`src/rtl/icache_assoc.sv`:
```
// Set-associative instruction cache: round-robin replacement, burst refill from the
// memory controller, one-set-per-cycle invalidate and free-running hit/miss counters.
module icache_assoc #(
    parameter int SETS  = 8,
    parameter int WAYS  = 2,
    parameter int WORDS = 2
) (
    input  logic        CLK,
    input  logic        RST,
    input  logic        imemREN,
    input  logic [31:0] imemaddr,
    output logic        ihit,
    output logic [31:0] imemload,
    input  logic        flush,
    output logic        flushed,
    output logic        iREN,
    output logic [31:0] iaddr,
    input  logic        iwait,
    input  logic [31:0] iload,
    output logic [31:0] hitcnt,
    output logic [31:0] misscnt
);
    localparam int WO = $clog2(WORDS);
    localparam int IX = $clog2(SETS);
    localparam int TW = 30 - WO - IX;
    localparam int CW = (WO > 0) ? WO : 1;
    localparam int PW = (WAYS > 1) ? $clog2(WAYS) : 1;

    typedef enum logic [1:0] {IDLE, FILL, INVAL} state_t;
    state_t state_q, state_d;

    logic [WAYS-1:0] valid_q [SETS];
    logic [TW-1:0]   tag_q   [SETS][WAYS];
    logic [31:0]     data_q  [SETS][WAYS][WORDS];
    logic [PW-1:0]   ptr_q   [SETS];

    logic [TW-1:0] ltag_q;
    logic [IX-1:0] lidx_q;
    logic [PW-1:0] victim_q;
    logic [CW-1:0] cnt_q;
    logic [IX-1:0] set_q;
    logic [31:0]   hitcnt_q;
    logic [31:0]   misscnt_q;
    logic          flushed_q;

    logic [TW-1:0] req_tag;
    logic [IX-1:0] req_idx;
    logic [CW-1:0] req_word;
    logic          unused_ok;

    assign req_tag   = imemaddr[31 -: TW];
    assign req_idx   = imemaddr[2+WO +: IX];
    assign unused_ok = ^imemaddr[1:0];

    generate
        if (WO > 0) begin : g_word
            assign req_word = imemaddr[2 +: WO];
        end else begin : g_noword
            assign req_word = '0;
        end
    endgenerate

    logic [WAYS-1:0] match;
    logic [WAYS-1:0] invalid;
    genvar gi;
    generate
        for (gi = 0; gi < WAYS; gi++) begin : g_way
            assign match[gi]   = valid_q[req_idx][gi] && (tag_q[req_idx][gi] == req_tag);
            assign invalid[gi] = !valid_q[req_idx][gi];
        end
    endgenerate

    logic          any_match;
    logic          any_invalid;
    logic [PW-1:0] hit_way;
    logic [PW-1:0] free_way;
    logic [PW-1:0] victim;

    // Descending scan so the lowest-numbered way wins.
    always_comb begin
        hit_way  = '0;
        free_way = '0;
        for (int w = WAYS - 1; w >= 0; w--) begin
            if (match[w])   hit_way  = PW'(w);
            if (invalid[w]) free_way = PW'(w);
        end
    end

    assign any_match   = |match;
    assign any_invalid = |invalid;
    assign victim      = any_invalid ? free_way : ptr_q[req_idx];

    logic miss_take;
    logic word_last;
    assign miss_take = (state_q == IDLE) && !flush && imemREN && !any_match;
    assign word_last = (cnt_q == CW'(WORDS - 1));

    always_ff @(posedge CLK) begin
        if (RST) begin
            state_q   <= IDLE;
            ltag_q    <= '0;
            lidx_q    <= '0;
            victim_q  <= '0;
            cnt_q     <= '0;
            set_q     <= '0;
            hitcnt_q  <= '0;
            misscnt_q <= '0;
            flushed_q <= 1'b0;
            for (int s = 0; s < SETS; s++) begin
                valid_q[s] <= '0;
                ptr_q[s]   <= '0;
            end
        end else begin
            state_q   <= state_d;
            flushed_q <= (state_q == INVAL) && (set_q == IX'(SETS - 1));
            case (state_q)
                IDLE: begin
                    if (ihit) hitcnt_q <= hitcnt_q + 32'd1;
                    if (flush) set_q <= '0;
                    if (miss_take) begin
                        ltag_q    <= req_tag;
                        lidx_q    <= req_idx;
                        victim_q  <= victim;
                        cnt_q     <= '0;
                        misscnt_q <= misscnt_q + 32'd1;
                        // Pointer only moves when a live block is evicted.
                        if (!any_invalid && WAYS > 1) ptr_q[req_idx] <= ptr_q[req_idx] + PW'(1);
                    end
                end
                FILL: begin
                    if (!iwait) begin
                        cnt_q <= cnt_q + CW'(1);
                        if (word_last) valid_q[lidx_q][victim_q] <= 1'b1;
                    end
                end
                INVAL: begin
                    valid_q[set_q] <= '0;
                    ptr_q[set_q]   <= '0;
                    set_q          <= set_q + IX'(1);
                end
                default: ;
            endcase
        end
    end

    always_ff @(posedge CLK) begin
        if (!RST && state_q == FILL && !iwait) begin
            data_q[lidx_q][victim_q][cnt_q] <= iload;
            if (word_last) tag_q[lidx_q][victim_q] <= ltag_q;
        end
    end

    always_comb begin
        state_d = state_q;
        case (state_q)
            IDLE: begin
                if (flush)          state_d = INVAL;
                else if (miss_take) state_d = FILL;
            end
            FILL:    if (!iwait && word_last) state_d = IDLE;
            INVAL:   if (set_q == IX'(SETS - 1)) state_d = IDLE;
            default: state_d = IDLE;
        endcase
    end

    always_comb begin
        ihit     = 1'b0;
        imemload = '0;
        iREN     = 1'b0;
        iaddr    = '0;
        case (state_q)
            IDLE: begin
                ihit = imemREN && !flush && any_match;
                if (ihit) imemload = data_q[req_idx][hit_way][req_word];
            end
            FILL: begin
                iREN  = 1'b1;
                iaddr = {ltag_q, lidx_q, {(WO + 2){1'b0}}} | (32'(cnt_q) << 2);
            end
            default: ;
        endcase
    end

    assign flushed = flushed_q;
    assign hitcnt  = hitcnt_q;
    assign misscnt = misscnt_q;
endmodule

```
`config.mk`:
```
export PLATFORM = asap7
export DESIGN_NAME = icache_assoc
export DESIGN_NICKNAME = d
export VERILOG_FILES = /design/src/rtl/icache_assoc.sv
export SDC_FILE = /design/constraint.sdc
export NUM_CORES = 1
export LEC_CHECK = 0
export BUFFER_PORTS_ARGS = -buffer_cell BUFx2_ASAP7_75t_R
export CAP_MARGIN = 20
export CORE_MARGIN = 1
export CORE_UTILIZATION = 60
export CORNER = WC
export DETAILED_ROUTE_END_ITERATION = 6
export GPL_TIMING_DRIVEN = 0
export MAX_ROUTING_LAYER = M5
export PLACE_DENSITY = 0.79
export RECOVER_POWER = 100
export SYNTH_ARGS = -nofsm -noshare
export SYNTH_HDL_FRONTEND = slang
export SYNTH_SLANG_ARGS = --single-unit
```
`constraint.sdc`:
```
# times in ps, capacitances in fF
create_clock -name CLK -period 1452 [get_ports CLK]
set_input_delay 290.4 -clock CLK [delete_from_list [all_inputs] [get_ports CLK]]
set_output_delay 290.4 -clock CLK [all_outputs]
set_load 1 [all_outputs]
```
# == After elaboration in Yosys (flattened, before gate mapping) ==
# Memory sizes are Yosys's and may differ from the RTL's.
# Cells that the tools add are included.
# classes
eq_ne,11
magnitude_cmp,8
bitwise_logic,5
n_mux,65
reduce_logical,34
addsub,5
# ops
operator,count
2-to-1 mux 64 bit,4
2-to-1 mux 32 bit,7
2-to-1 mux 128 bit,1
adder 32 x 1 -> 32 bit (second input constant),2
demux 64 bit (select 1 bit),1
== test 26 bit,2
2-to-1 mux 52 bit,1
demux 32 bit (select 1 bit),1
OR 32 x 3 -> 32 bit,1
2-to-1 mux 1 bit,30
demux 26 bit (select 1 bit),1
2-to-1 mux 26 bit,1
2-to-1 mux 2 bit,9
2-to-1 mux 3 bit,5
logical AND 1 bit,14
greater-or-equal comparator 2 bit (second input constant),4
inverter 1 -> 2 bit,4
OR reduction 2 bit,4
zero test 1 bit,6
!= test 2 bit (second input constant),3
one-hot mux 2 bit (3 select lines),1
one-hot mux 3 bit (2 select lines),1
AND reduction 2 bit,3
AND reduction 3 bit,2
other kinds (15),20
# totals
mem_count,4
ff_bits,101
inputBits,69
ramBits,1464
# mem_list
name,words,word_bits,rd,rd_clocked_by_memory_dff,wr,line_no,source
data_q,8,128,1,0,1,34,logic [31:0] data_q [SETS][WAYS][WORDS];
tag_q,8,52,1,0,1,33,logic [TW-1:0] tag_q [SETS][WAYS];
valid_q,8,2,1,0,8,32,logic [WAYS-1:0] valid_q [SETS];
ptr_q,8,1,1,0,8,35,logic [PW-1:0] ptr_q [SETS];

# == Logic depth before layout (Yosys ltp) ==
# Gate-level depths: netlist of run 1.
# An unclocked memory read counts as a cell.
# logic_depth
depth_word,14
ltp_mapped,17

# == Worst setup path after synthesis of run 1 ==
# Ideal clock, no wire load.
# synth_path
kind,in2out
from,input imemaddr[4]
to,output imemload[22]
required_time_ps,1161.6
setup_slack_ps,226.7
path_stages,15
arrival_time_ps,934.9
path_cell_list,BUFx6f -> BUFx6f -> BUFx3 -> BUFx2 -> OA211x2 -> OR3x1 -> NAND3x1 -> AND4x1 -> AND5x1 -> AND4x1 -> OA21x2 -> BUFx3 -> BUFx3 -> BUFx3 -> OA21x2
# synth_via
elab_chain_len,14
word_cells_on_any_way,20
cone_classes,2 x eq/ne; 10 x mux; 1 x bitwise; 4 x reduce/logical; 3 x memory
# synth_lines
item,line_no,source
start: declaration,11,"input logic [31:0] imemaddr,"
memory (8 x 52 bit),n/a,
== test 26 bit,68,assign match[gi] = valid_q[req_idx][gi] && (tag_q[req_idx][gi] == req_tag);
logical AND 1 bit,68,
2-to-1 mux 1 bit (2 in a row),84,if (match[w]) hit_way = PW'(w);
inverter 1 -> 2 bit (implied by the code),174,if (ihit) imemload = data_q[req_idx][hit_way][req_word];
2-to-1 mux 64 bit (implied by the code) (3 in a row),174,
2-to-1 mux 32 bit (implied by the code) (3 in a row),174,
2-to-1 mux 32 bit *,174,
2-to-1 mux 32 bit *,171,case (state_q)
end: declaration,13,"output logic [31:0] imemload,"
# Mark *: on every way between the ends. The rest lies on a longest branch, timed or not. The select of a mux whose other input is x is not followed.

# == Worst setup path after layout of run 1 ==
# layout_path
from,input imemaddr[4]
to,output imemload[30]
# The elaborated chain is that of the path after synthesis.

==> flow_metrics.env, run 1 <==
export IMPL_nNetsFinal=9297
export IMPL_synth_seq_area_share=0.4095
export IMPL_rsz0062_at_grt="false"
export IMPL_async_flop_share=0
export IMPL_hp_class="reg2reg"
export IMPL_numCtsBuffers=86
export IMPL_area_growth_pct=6.582
export IMPL_grt_pass1_wl_um=51960
export IMPL_num_rows=159
export IMPL_die_h_um=45.10
export IMPL_dp_slack_ps=-43.89
export IMPL_cts_tree="built"
export IMPL_drtIter0Drc=2807
export IMPL_ys_ff_latch=1565
export IMPL_status="finished with violations"
export IMPL_grt_util_all_layers=0.2807
export IMPL_ys_warn_count=1
export IMPL_n_antenna_cell=0
export IMPL_coreArea_mm2=0.001848
export IMPL_first_global_vias=75538
export IMPL_synth_cell_types=42
export IMPL_avgRoutedWirePerCell_um=3.968
export IMPL_postSynthAreaPerCell_um2=0.1245
export IMPL_drc=0
export IMPL_cts_root_buffer="BUFx16f"
export IMPL_grt_max_degree=25
export IMPL_clk_pin_slew_ps=24
export IMPL_path_max_fanout=10
export IMPL_dp_hpwl_um=28670
export IMPL_end_kind="output port"
export IMPL_relSlewSlack=0.2586
export IMPL_setup_ws_ps=-14.52
export IMPL_gp_congestion=0.8556
export IMPL_cp_arrival_ps=1176
export IMPL_final_common_cell="DFFHQNx1"
export IMPL_violations="negative setup slack"
export IMPL_layout_drive_gt1_share=0.2783
export IMPL_ant_nets=0
export IMPL_synth_area_top_cells="DFFHQNx1 (41%), AO21x1 (11%), NOR2x1 (7.1%)"
export IMPL_multi_input_area_um2=562.8
export IMPL_layout_min_cycle_time_ps=1467
export IMPL_final_setup_tns_ps=-210.1
export IMPL_crit_type="in2out"
export IMPL_finalClockSkew_ps=16.57
export IMPL_io_pins=200
export IMPL_drt_pass1_iter_count=7
export IMPL_critPathRequiredTime_ps=1162
export IMPL_hold_viol_final=0
export IMPL_dieArea_mm2=0.002034
export IMPL_ys_flop_type="DFFHQNx1"
export IMPL_cellPowerDensity_mw_per_mm2=1910
export IMPL_die_w_um=45.10
export IMPL_initial_core_util=0.6032
export IMPL_totalWireLength_um=38460
export IMPL_clk_latency_ps=146
export IMPL_setup_viol=27
export IMPL_grt_ovfl_total=0
export IMPL_ctsHtreeMaxLevel=3
export IMPL_layout_common_cells="DFFHQNx1 (1565), AO21x1 (1343), BUFx2 (1076)"
export IMPL_cp_start_kind="input pin"
export IMPL_synth_top_area_share=0.4095
export IMPL_leakage_nw=15590
export IMPL_synth_largest_area_cell="DFFHQNx1"
export IMPL_register_area_um2=456.4
export IMPL_vias=91035
export IMPL_cts_sinks=1565
export IMPL_portBuffers=191
export IMPL_fill_cells=9545
export IMPL_synth_area_mm2=0.001114
export IMPL_worst_pin_slew_ps=237.3
export IMPL_synthCells=8950
export IMPL_fmax_mhz=681.9
export IMPL_fin_hold_ws_ps=76.61
export IMPL_min_period_over_period=1.010
export IMPL_cts_buffer_depth=3
export IMPL_via_per_inst=9.392
export IMPL_ir_drop_v=0.002018
export IMPL_maxSlewViolCount=0
export IMPL_cap_violations=0
-- per-stage QoR --
stage / instances / util / total power [mW] / cell area, µm²
4_1_cts: 9695 / 0.6430 / 2.247 / 1188
6_report: 9693 / 0.6429 / 2.269 / 1188
5_1_grt: 9693 / 0.6429 / 2.288 / 1188
3_5_place_dp: 9540 / 0.6170 / 1.373 / 1140
2_1_floorplan: 8951 / - / 1.310 / 1114
3_3_place_gp: 9540 / 0.6170 / 1.371 / 1140
-- synth_stat cells (21+ instances only) --
library cell	number
AND3x1	673
BUFx3	36
OAI21x1	77
DFFHQNx1	1565
AOI21x1	425
AND2x2	316
OR2x2	122
NAND2x1	597
AO33x2	21
OA211x2	593
OR3x1	303
AO21x1	1343
AND4x1	59
OR4x1	40
OA21x2	201
BUFx2	878
INVx1	613
NOR2x1	904
-- power by group --
part           leakage, nW  switching (mW)  total [mW]  internal [mW]
Sequential            4930          0.0198        1.08           1.06
Clock                 1030           0.373       0.918          0.545
Combinational         9630           0.152       0.270          0.108
Total                15600           0.545        2.27           1.71
-- path summary, 6_finish.rpt --
check	from	end	slack, ps	cells past startpoint
setup / recovery	imemaddr[4]	imemload[30]	-15	16
hold reg to reg	tag_q[2][16]	tag_q[2][16]	77	1
hold / removal	tag_q[2][16]	tag_q[2][16]	77	1
setup reg to reg	tag_q[3][25]	ltag_q[1]	606	13
-- flip-flops by register name, indices dropped and copies added, names as in the netlist --
register	flops
data_q	1024
tag_q	416
hitcnt	32
misscnt	32
ltag_q	26
valid_q	16
ptr_q	8
lidx_q	3
set_q	3
state_q	2
cnt_q	1
flushed	1
victim_q	1
-- area by class of cell --
cell class | instances | share of cell area
tap | 398 | 0.009771
inverter | 615 | 0.02270
sequential | 1565 | 0.3842
clock buffer | 128 | 0.03744
clock inverter | 27 | 0.002921
buffer | 920 | 0.05729
tie | 2 | 0.00007365
timing repair buffer | 191 | 0.01172
multi-input combinational | 5847 | 0.4739
-- repair_timing --
action	CTS	global route
setup endpoints to repair	32	31
gates resized for setup	7	6
hold buffers	0	0
setup buffers	0	0
-- layer usage --
metal,global-route usage,routed length [µm],part of all wire,vias up
M2,0.4596,10960,0.28,48874
M5,0.06185,1919,0.050,0
M7,-,0,0,-
M1,-,-,-,30765
M4,0.07079,6723,0.17,1248
M3,0.4583,18860,0.49,10148
M6,-,0,0,0
-- logic make-up after synthesis --
kind of cell              share of synthesized area
and+or+nand+nor                              0.2449
AOI/OAI and AO/OA                            0.2582
DFF                                          0.4095
buffers and inverters                       0.08539
xor gates and xnor gates                   0.002015
other                                    0.00003925
-- worst max-delay path: stages --
cell     delay (ps)
BUFx6f           30
BUFx6f           40
BUFx3            57
BUFx2            77
OA211x2          62
AO21x1           50
OA21x2           48
XNOR2x2          47
AND4x1           48
AND5x1           85
OA21x2           48
BUFx3            47
BUFx3            67
BUFx3            62
OA21x2           45
BUFx2            30
Power figures use the tool's default switching activity.
==> run 2: changes to the inputs <==
- CAP_MARGIN: 20 -> default
- RECOVER_POWER: 100 -> default
- clock period: 1452 -> 1581 ps (I/O delays scaled with it)
==> flow_metrics.env, run 2 (synthesized netlist as in run 1, its figures left out) <==
export IMPL_wl_m3_um=18910
export IMPL_route_m4_wl_um=6747
export IMPL_dp_hpwl_um=28670
export IMPL_via_per_inst=9.429
export IMPL_area_growth_pct=6.597
export IMPL_hold_viol_final=0
export IMPL_coreArea_mm2=0.001848
export IMPL_cp_slowest_cell="BUFx2"
export IMPL_relSlewSlack=0.2444
export IMPL_gp_congestion=0.8556
export IMPL_crit_buf_inv=8
export IMPL_status="finished with violations"
export IMPL_cts_tree="built"
export IMPL_n_antenna_cell=0
export IMPL_first_global_vias=75514
export IMPL_cellPowerDensity_mw_per_mm2=1756
export IMPL_totalWireLength_um=38480
export IMPL_setup_viol=3
export IMPL_nNetsFinal=9299
export IMPL_cts_hold_buf=0
export IMPL_die_w_um=45.10
export IMPL_cts_setup_buffers=0
export IMPL_grt_pass1_wl_um=51970
export IMPL_drt_pass1_iter_count=7
export IMPL_final_common_cell="DFFHQNx1"
export IMPL_dieArea_mm2=0.002034
export IMPL_num_rows=159
export IMPL_timing_critical_path_mode_cell="BUFx2"
export IMPL_wl_m2_um=10930
export IMPL_grt_max_degree=25
export IMPL_cap_violations=0
export IMPL_portBuffers=191
export IMPL_cts_root_buffer="BUFx16f"
export IMPL_numCtsBuffers=86
export IMPL_ir_drop_v=0.001860
export IMPL_max_stage_delay_ps=94
export IMPL_maxSlewViolCount=0
export IMPL_layout_min_cycle_time_ps=1603
export IMPL_worst_pin_slew_ps=241.8
export IMPL_critPathRequiredTime_ps=1265
export IMPL_violations="negative setup slack"
export IMPL_reg_top3="data_q x1024, tag_q x416"
export IMPL_cts_buffer_depth=3
export IMPL_min_period_over_period=1.014
export IMPL_ant_nets=0
export IMPL_cp_top_family="buffers and inverters"
export IMPL_utilization=0.6429
export IMPL_vias=91416
export IMPL_clk_latency_ps=147
export IMPL_crit_chain="BUFx2, BUFx2, BUFx2, BUFx2, BUFx2, AO21x1, OA21x2, XNOR2x2, AND4x1, AND5x1, OAI21x1, BUFx2, BUFx2, AOI21x1, OA21x2, BUFx2"
export IMPL_fmax_mhz=624.0
export IMPL_rsz0062_at_grt="false"
export IMPL_grt_util_all_layers=0.2807
export IMPL_drtIter0Drc=2664
export IMPL_initial_core_util=0.6032
export IMPL_leakage_nw=15600
export IMPL_placedCellCount=9540
export IMPL_finalClockSkew_ps=16.59
export IMPL_cp_start_kind="input pin"
export IMPL_grt_ovfl_total=0
export IMPL_cts_sinks=1565
export IMPL_layout_drive_gt1_share=0.2785
export IMPL_highest_layer="M5"
export IMPL_hp_class="reg2reg"
export IMPL_post_cts_resized=0
export IMPL_io_pins=200
export IMPL_ctsHtreeMaxLevel=3
export IMPL_drc=0
export IMPL_path_max_fanout=10
export IMPL_crit_type="in2out"
export IMPL_avgRoutedWirePerCell_um=3.969
export IMPL_regMostFlops="data_q"
export IMPL_clk_pin_slew_ps=24
export IMPL_end_kind="output port"
export IMPL_setup_ws_ps=-21.69
export IMPL_largest_reg_flops=1024
export IMPL_fill_cells=9540
export IMPL_layout_common_cells="DFFHQNx1 (1565), AO21x1 (1343), BUFx2 (1075)"
export IMPL_fin_cells=9695
export IMPL_die_h_um=45.10
export IMPL_cp_arrival_ps=1286
-- run 2: cell types whose count changed in the layout (fill, tap and decap cells not counted) --
cell,change
BUFx3,+4
BUFx2,-1
BUFx4f,-1
-- run 2: worst paths after layout --
| check | from | end | slack (ps) | cells after the start |
|---|---|---|---|---|
| min reg2reg | tag_q[6][10] | tag_q[6][10] | 77 | 1 |
| max | imemaddr[3] | imemload[21] | -22 | 16 |
| max reg2reg | tag_q[3][25] | ltag_q[12] | 746 | 12 |
| min | tag_q[6][10] | tag_q[6][10] | 77 | 1 |
-- run 2: layer usage --
| layer | track usage | vias to the layer above |
|---|---|---|
| M1 | - | 30769 |
| M7 | - | - |
| M5 | 0.06121 | 0 |
| M3 | 0.4588 | 10276 |
| M4 | 0.06955 | 1245 |
| M2 | 0.4606 | 49126 |
| M6 | - | 0 |
-- run 2: stage by stage --
step	hold WS [ps]	TNS (ps)	total power [mW]	area (µm²)	setup WS, ps
global route	77.97	0	2.102	1188	4.066
CTS	76.75	0	2.065	1188	30.24
global placement	75.49	0	1.260	1140	37.13
detailed placement	76.29	0	1.262	1140	33.51
finish	76.58	-25.97	2.086	1188	-21.69
floorplan	73.80	0	1.204	1114	304.1
-- run 2: power breakdown --
part           leakage, nW  switching, mW  internal [mW]
clock                 1030          0.343          0.500
sequential            4930         0.0183          0.969
combinational         9640          0.140         0.0994
-- run 2: worst reg2reg max path: stages (launching register included) --
cell and delay (ps):
DFFHQNx1 89, AND2x2 42, AO211x2 35, OA211x2 64, OA21x2 47, OR4x1 65
OR5x1 74, OR5x1 111, AND2x2 64, NAND2x1 52, BUFx2 78, OA211x2 61
BUFx2 27
-- run 2: area by class of cell --
cell class | instances | area [µm²] | area share
inverters | 615 | 26.96 | 0.02269
multi-input cells | 5847 | 562.8 | 0.4738
clock buffers | 128 | 44.47 | 0.03743
well taps | 398 | 11.61 | 0.009770
flip-flops and latches | 1565 | 456.4 | 0.3842
repair buffers | 191 | 13.92 | 0.01172
plain buffers | 922 | 68.21 | 0.05742
tie cells | 2 | 0.08748 | 0.00007364
clock inverters | 27 | 3.470 | 0.002921
==> run 3: changes to the inputs <==
- GPL_ROUTABILITY_DRIVEN: default -> 0
- RECOVER_POWER: default -> 50
- SLEW_MARGIN: default -> 40
==> flow_metrics.env, run 3 (synthesized netlist as in run 1, its figures left out) <==
export IMPL_worst_path_stages=16
export IMPL_crit_path_end="imemload[21]"
export IMPL_cts_root_buffer="BUFx16f"
export IMPL_cellPowerDensity_mw_per_mm2=1782
export IMPL_rsz0062_at_grt="false"
export IMPL_p_switching_uw=502.7
export IMPL_reg2regPathDepth=12
export IMPL_power_share_switching=0.2367
export IMPL_area_growth_pct=6.930
export IMPL_reg2reg_slack_ps=760
export IMPL_leakage_nw=15680
export IMPL_cts_sinks=1565
export IMPL_dp_hpwl_um=28700
export IMPL_cp_top_family="buffers and inverters"
export IMPL_vias=91544
export IMPL_fill_cells=9536
export IMPL_die_w_um=45.10
export IMPL_worst_pin_slew_ps=182.0
export IMPL_cp_arrival_ps=1265
export IMPL_largest_reg_flops=1024
export IMPL_hp_class="reg2reg"
export IMPL_first_global_vias=75733
export IMPL_n_antenna_cell=0
export IMPL_final_common_cell="DFFHQNx1"
export IMPL_end_kind="output port"
export IMPL_num_rows=159
export IMPL_p_int_mw=1.605
export IMPL_fin_cells=9711
export IMPL_setup_viol=0
export IMPL_reg_top3="data_q x1024, tag_q x416"
export IMPL_crit_chain="BUFx2, BUFx2, BUFx2, BUFx2, BUFx3, AO21x1, OA21x2, XNOR2x2, AND4x1, AND5x1, OAI21x1, BUFx2, BUFx2, AOI21x1, OA21x2, BUFx2"
export IMPL_numCtsBuffers=87
export IMPL_crit_buf_inv=8
export IMPL_hold_viol_final=0
export IMPL_power_frac_clock=0.415
export IMPL_io_pins=200
export IMPL_ctsHtreeMaxLevel=3
export IMPL_layout_drive_gt1_share=0.2798
export IMPL_initial_core_util=0.6032
export IMPL_fmax_mhz=632.6
export IMPL_avgRoutedWirePerCell_um=3.971
export IMPL_grt_pass1_wl_um=52140
export IMPL_clk_latency_ps=144
export IMPL_drt_pass1_iter_count=5
export IMPL_cts_buffer_depth=3
export IMPL_grt_ovfl_total=0
export IMPL_drc=0
export IMPL_clk_pin_slew_ps=23
export IMPL_timing_critical_path_mode_cell="BUFx2"
export IMPL_pwr_share_comb=0.117
export IMPL_coreArea_mm2=0.001848
export IMPL_rr_startpoint="tag_q[3][25]"
export IMPL_worstHoldStart="tag_q[6][10]"
export IMPL_placedCellCount=9548
export IMPL_finalClockSkew_ps=15.95
export IMPL_cts_tree="built"
export IMPL_via_per_inst=9.427
export IMPL_nNetsFinal=9312
export IMPL_grt_max_degree=25
export IMPL_ant_nets=0
export IMPL_ir_drop_v=0.001468
export IMPL_die_h_um=45.10
export IMPL_cts_setup_buffers=0
export IMPL_relSlewSlack=0.4314
export IMPL_r2r_end="misscnt[16]"
export IMPL_cap_violations=0
export IMPL_dieArea_mm2=0.002034
export IMPL_grt_util_all_layers=0.2812
export IMPL_layout_common_cells="DFFHQNx1 (1565), AO21x1 (1343), BUFx2 (1088)"
export IMPL_cp_slowest_cell="BUFx2"
export IMPL_portBuffers=191
export IMPL_drtIter0Drc=2699
export IMPL_max_stage_delay_ps=91
export IMPL_cp_start_kind="input pin"
export IMPL_status="completed"
export IMPL_totalWireLength_um=38570
export IMPL_final_setup_tns_ps=0
export IMPL_startpoint="imemaddr[3]"
export IMPL_path_max_fanout=10
export IMPL_min_period_over_period=0.9999
export IMPL_regMostFlops="data_q"
export IMPL_seqPwrFrac=0.467
export IMPL_critPathRequiredTime_ps=1265
export IMPL_maxSlewViolCount=0
export IMPL_crit_type="in2out"
export IMPL_layout_min_cycle_time_ps=1581
## run 3: cell types whose count changed in the layout (fill, tap and decap cells not counted), moves of 2 or more
cell          previous run  this run
BUFx10                  19        12
BUFx2                 1075      1088
BUFx24                  82        92
BUFx3                   36        42
CKINVDCx5p33             2         0
INVx3                   12         9
INVx8                    3         1
## run 3: area by class of cell
cell class | count | area, µm² | share of cell area
Buffer | 922 | 68.22 | 0.05725
Clock buffer | 137 | 47.81 | 0.04012
Clock inverter | 22 | 2.872 | 0.002410
Inverter | 615 | 26.97 | 0.02264
Multi-Input combinational cell | 5847 | 562.8 | 0.4723
Sequential cell | 1565 | 456.4 | 0.3830
Tap cell | 398 | 11.61 | 0.009739
Tie cell | 2 | 0.08748 | 0.00007341
Timing Repair Buffer | 203 | 14.87 | 0.01248
## run 3: how the worst min path moves through the flow
stage / depth (start not counted) / to / slack, ps
after floorplan: 1 / tag_q[1][49] / 74
after global placement: 1 / tag_q[6][10] / 75
after detailed placement: 1 / tag_q[6][10] / 76
after CTS: 1 / tag_q[6][10] / 76
after global routing: 1 / tag_q[6][10] / 78
final: 1 / tag_q[6][10] / 76
## run 3: metal layers
metal | vias up | share of wire | track usage | routed length (µm)
M7 | - | 0 | - | 0
M6 | 0 | 0 | - | 0
M1 | 30798 | - | - | -
M4 | 1282 | 0.17 | 0.06726 | 6736
M2 | 49175 | 0.28 | 0.4637 | 10980
M3 | 10289 | 0.49 | 0.4596 | 18930
M5 | 0 | 0.050 | 0.06167 | 1922
## run 3: through the flow
step	setup WS, ps	hold WS [ps]	area (µm²)	util	power, mW
floorplan	304.1	73.80	1114	-	1.204
global placement	37.13	75.49	1140	0.6170	1.260
detailed placement	30.98	76.12	1141	0.6174	1.263
CTS	29.12	76.49	1191	0.6448	2.104
global route	17.64	77.90	1192	0.6450	2.140
finish	0.1322	76.16	1192	0.6450	2.124
## run 3: power groups by stage
stage | sequential, mW | combinational, mW | clock [mW]
6_report | 0.992 | 0.249 | 0.882
3_5_place_dp | 1.02 | 0.240 | 0
5_1_grt | 0.993 | 0.251 | 0.896
4_1_cts | 0.993 | 0.241 | 0.870
2_1_floorplan | 1.02 | 0.183 | 0
3_3_place_gp | 1.02 | 0.238 | 0
## run 3: what timing repair did
item | CTS | global route
gates resized for setup | 0 | 1
hold buffers | 0 | 0
endpoints found under the setup margin | 0 | 1
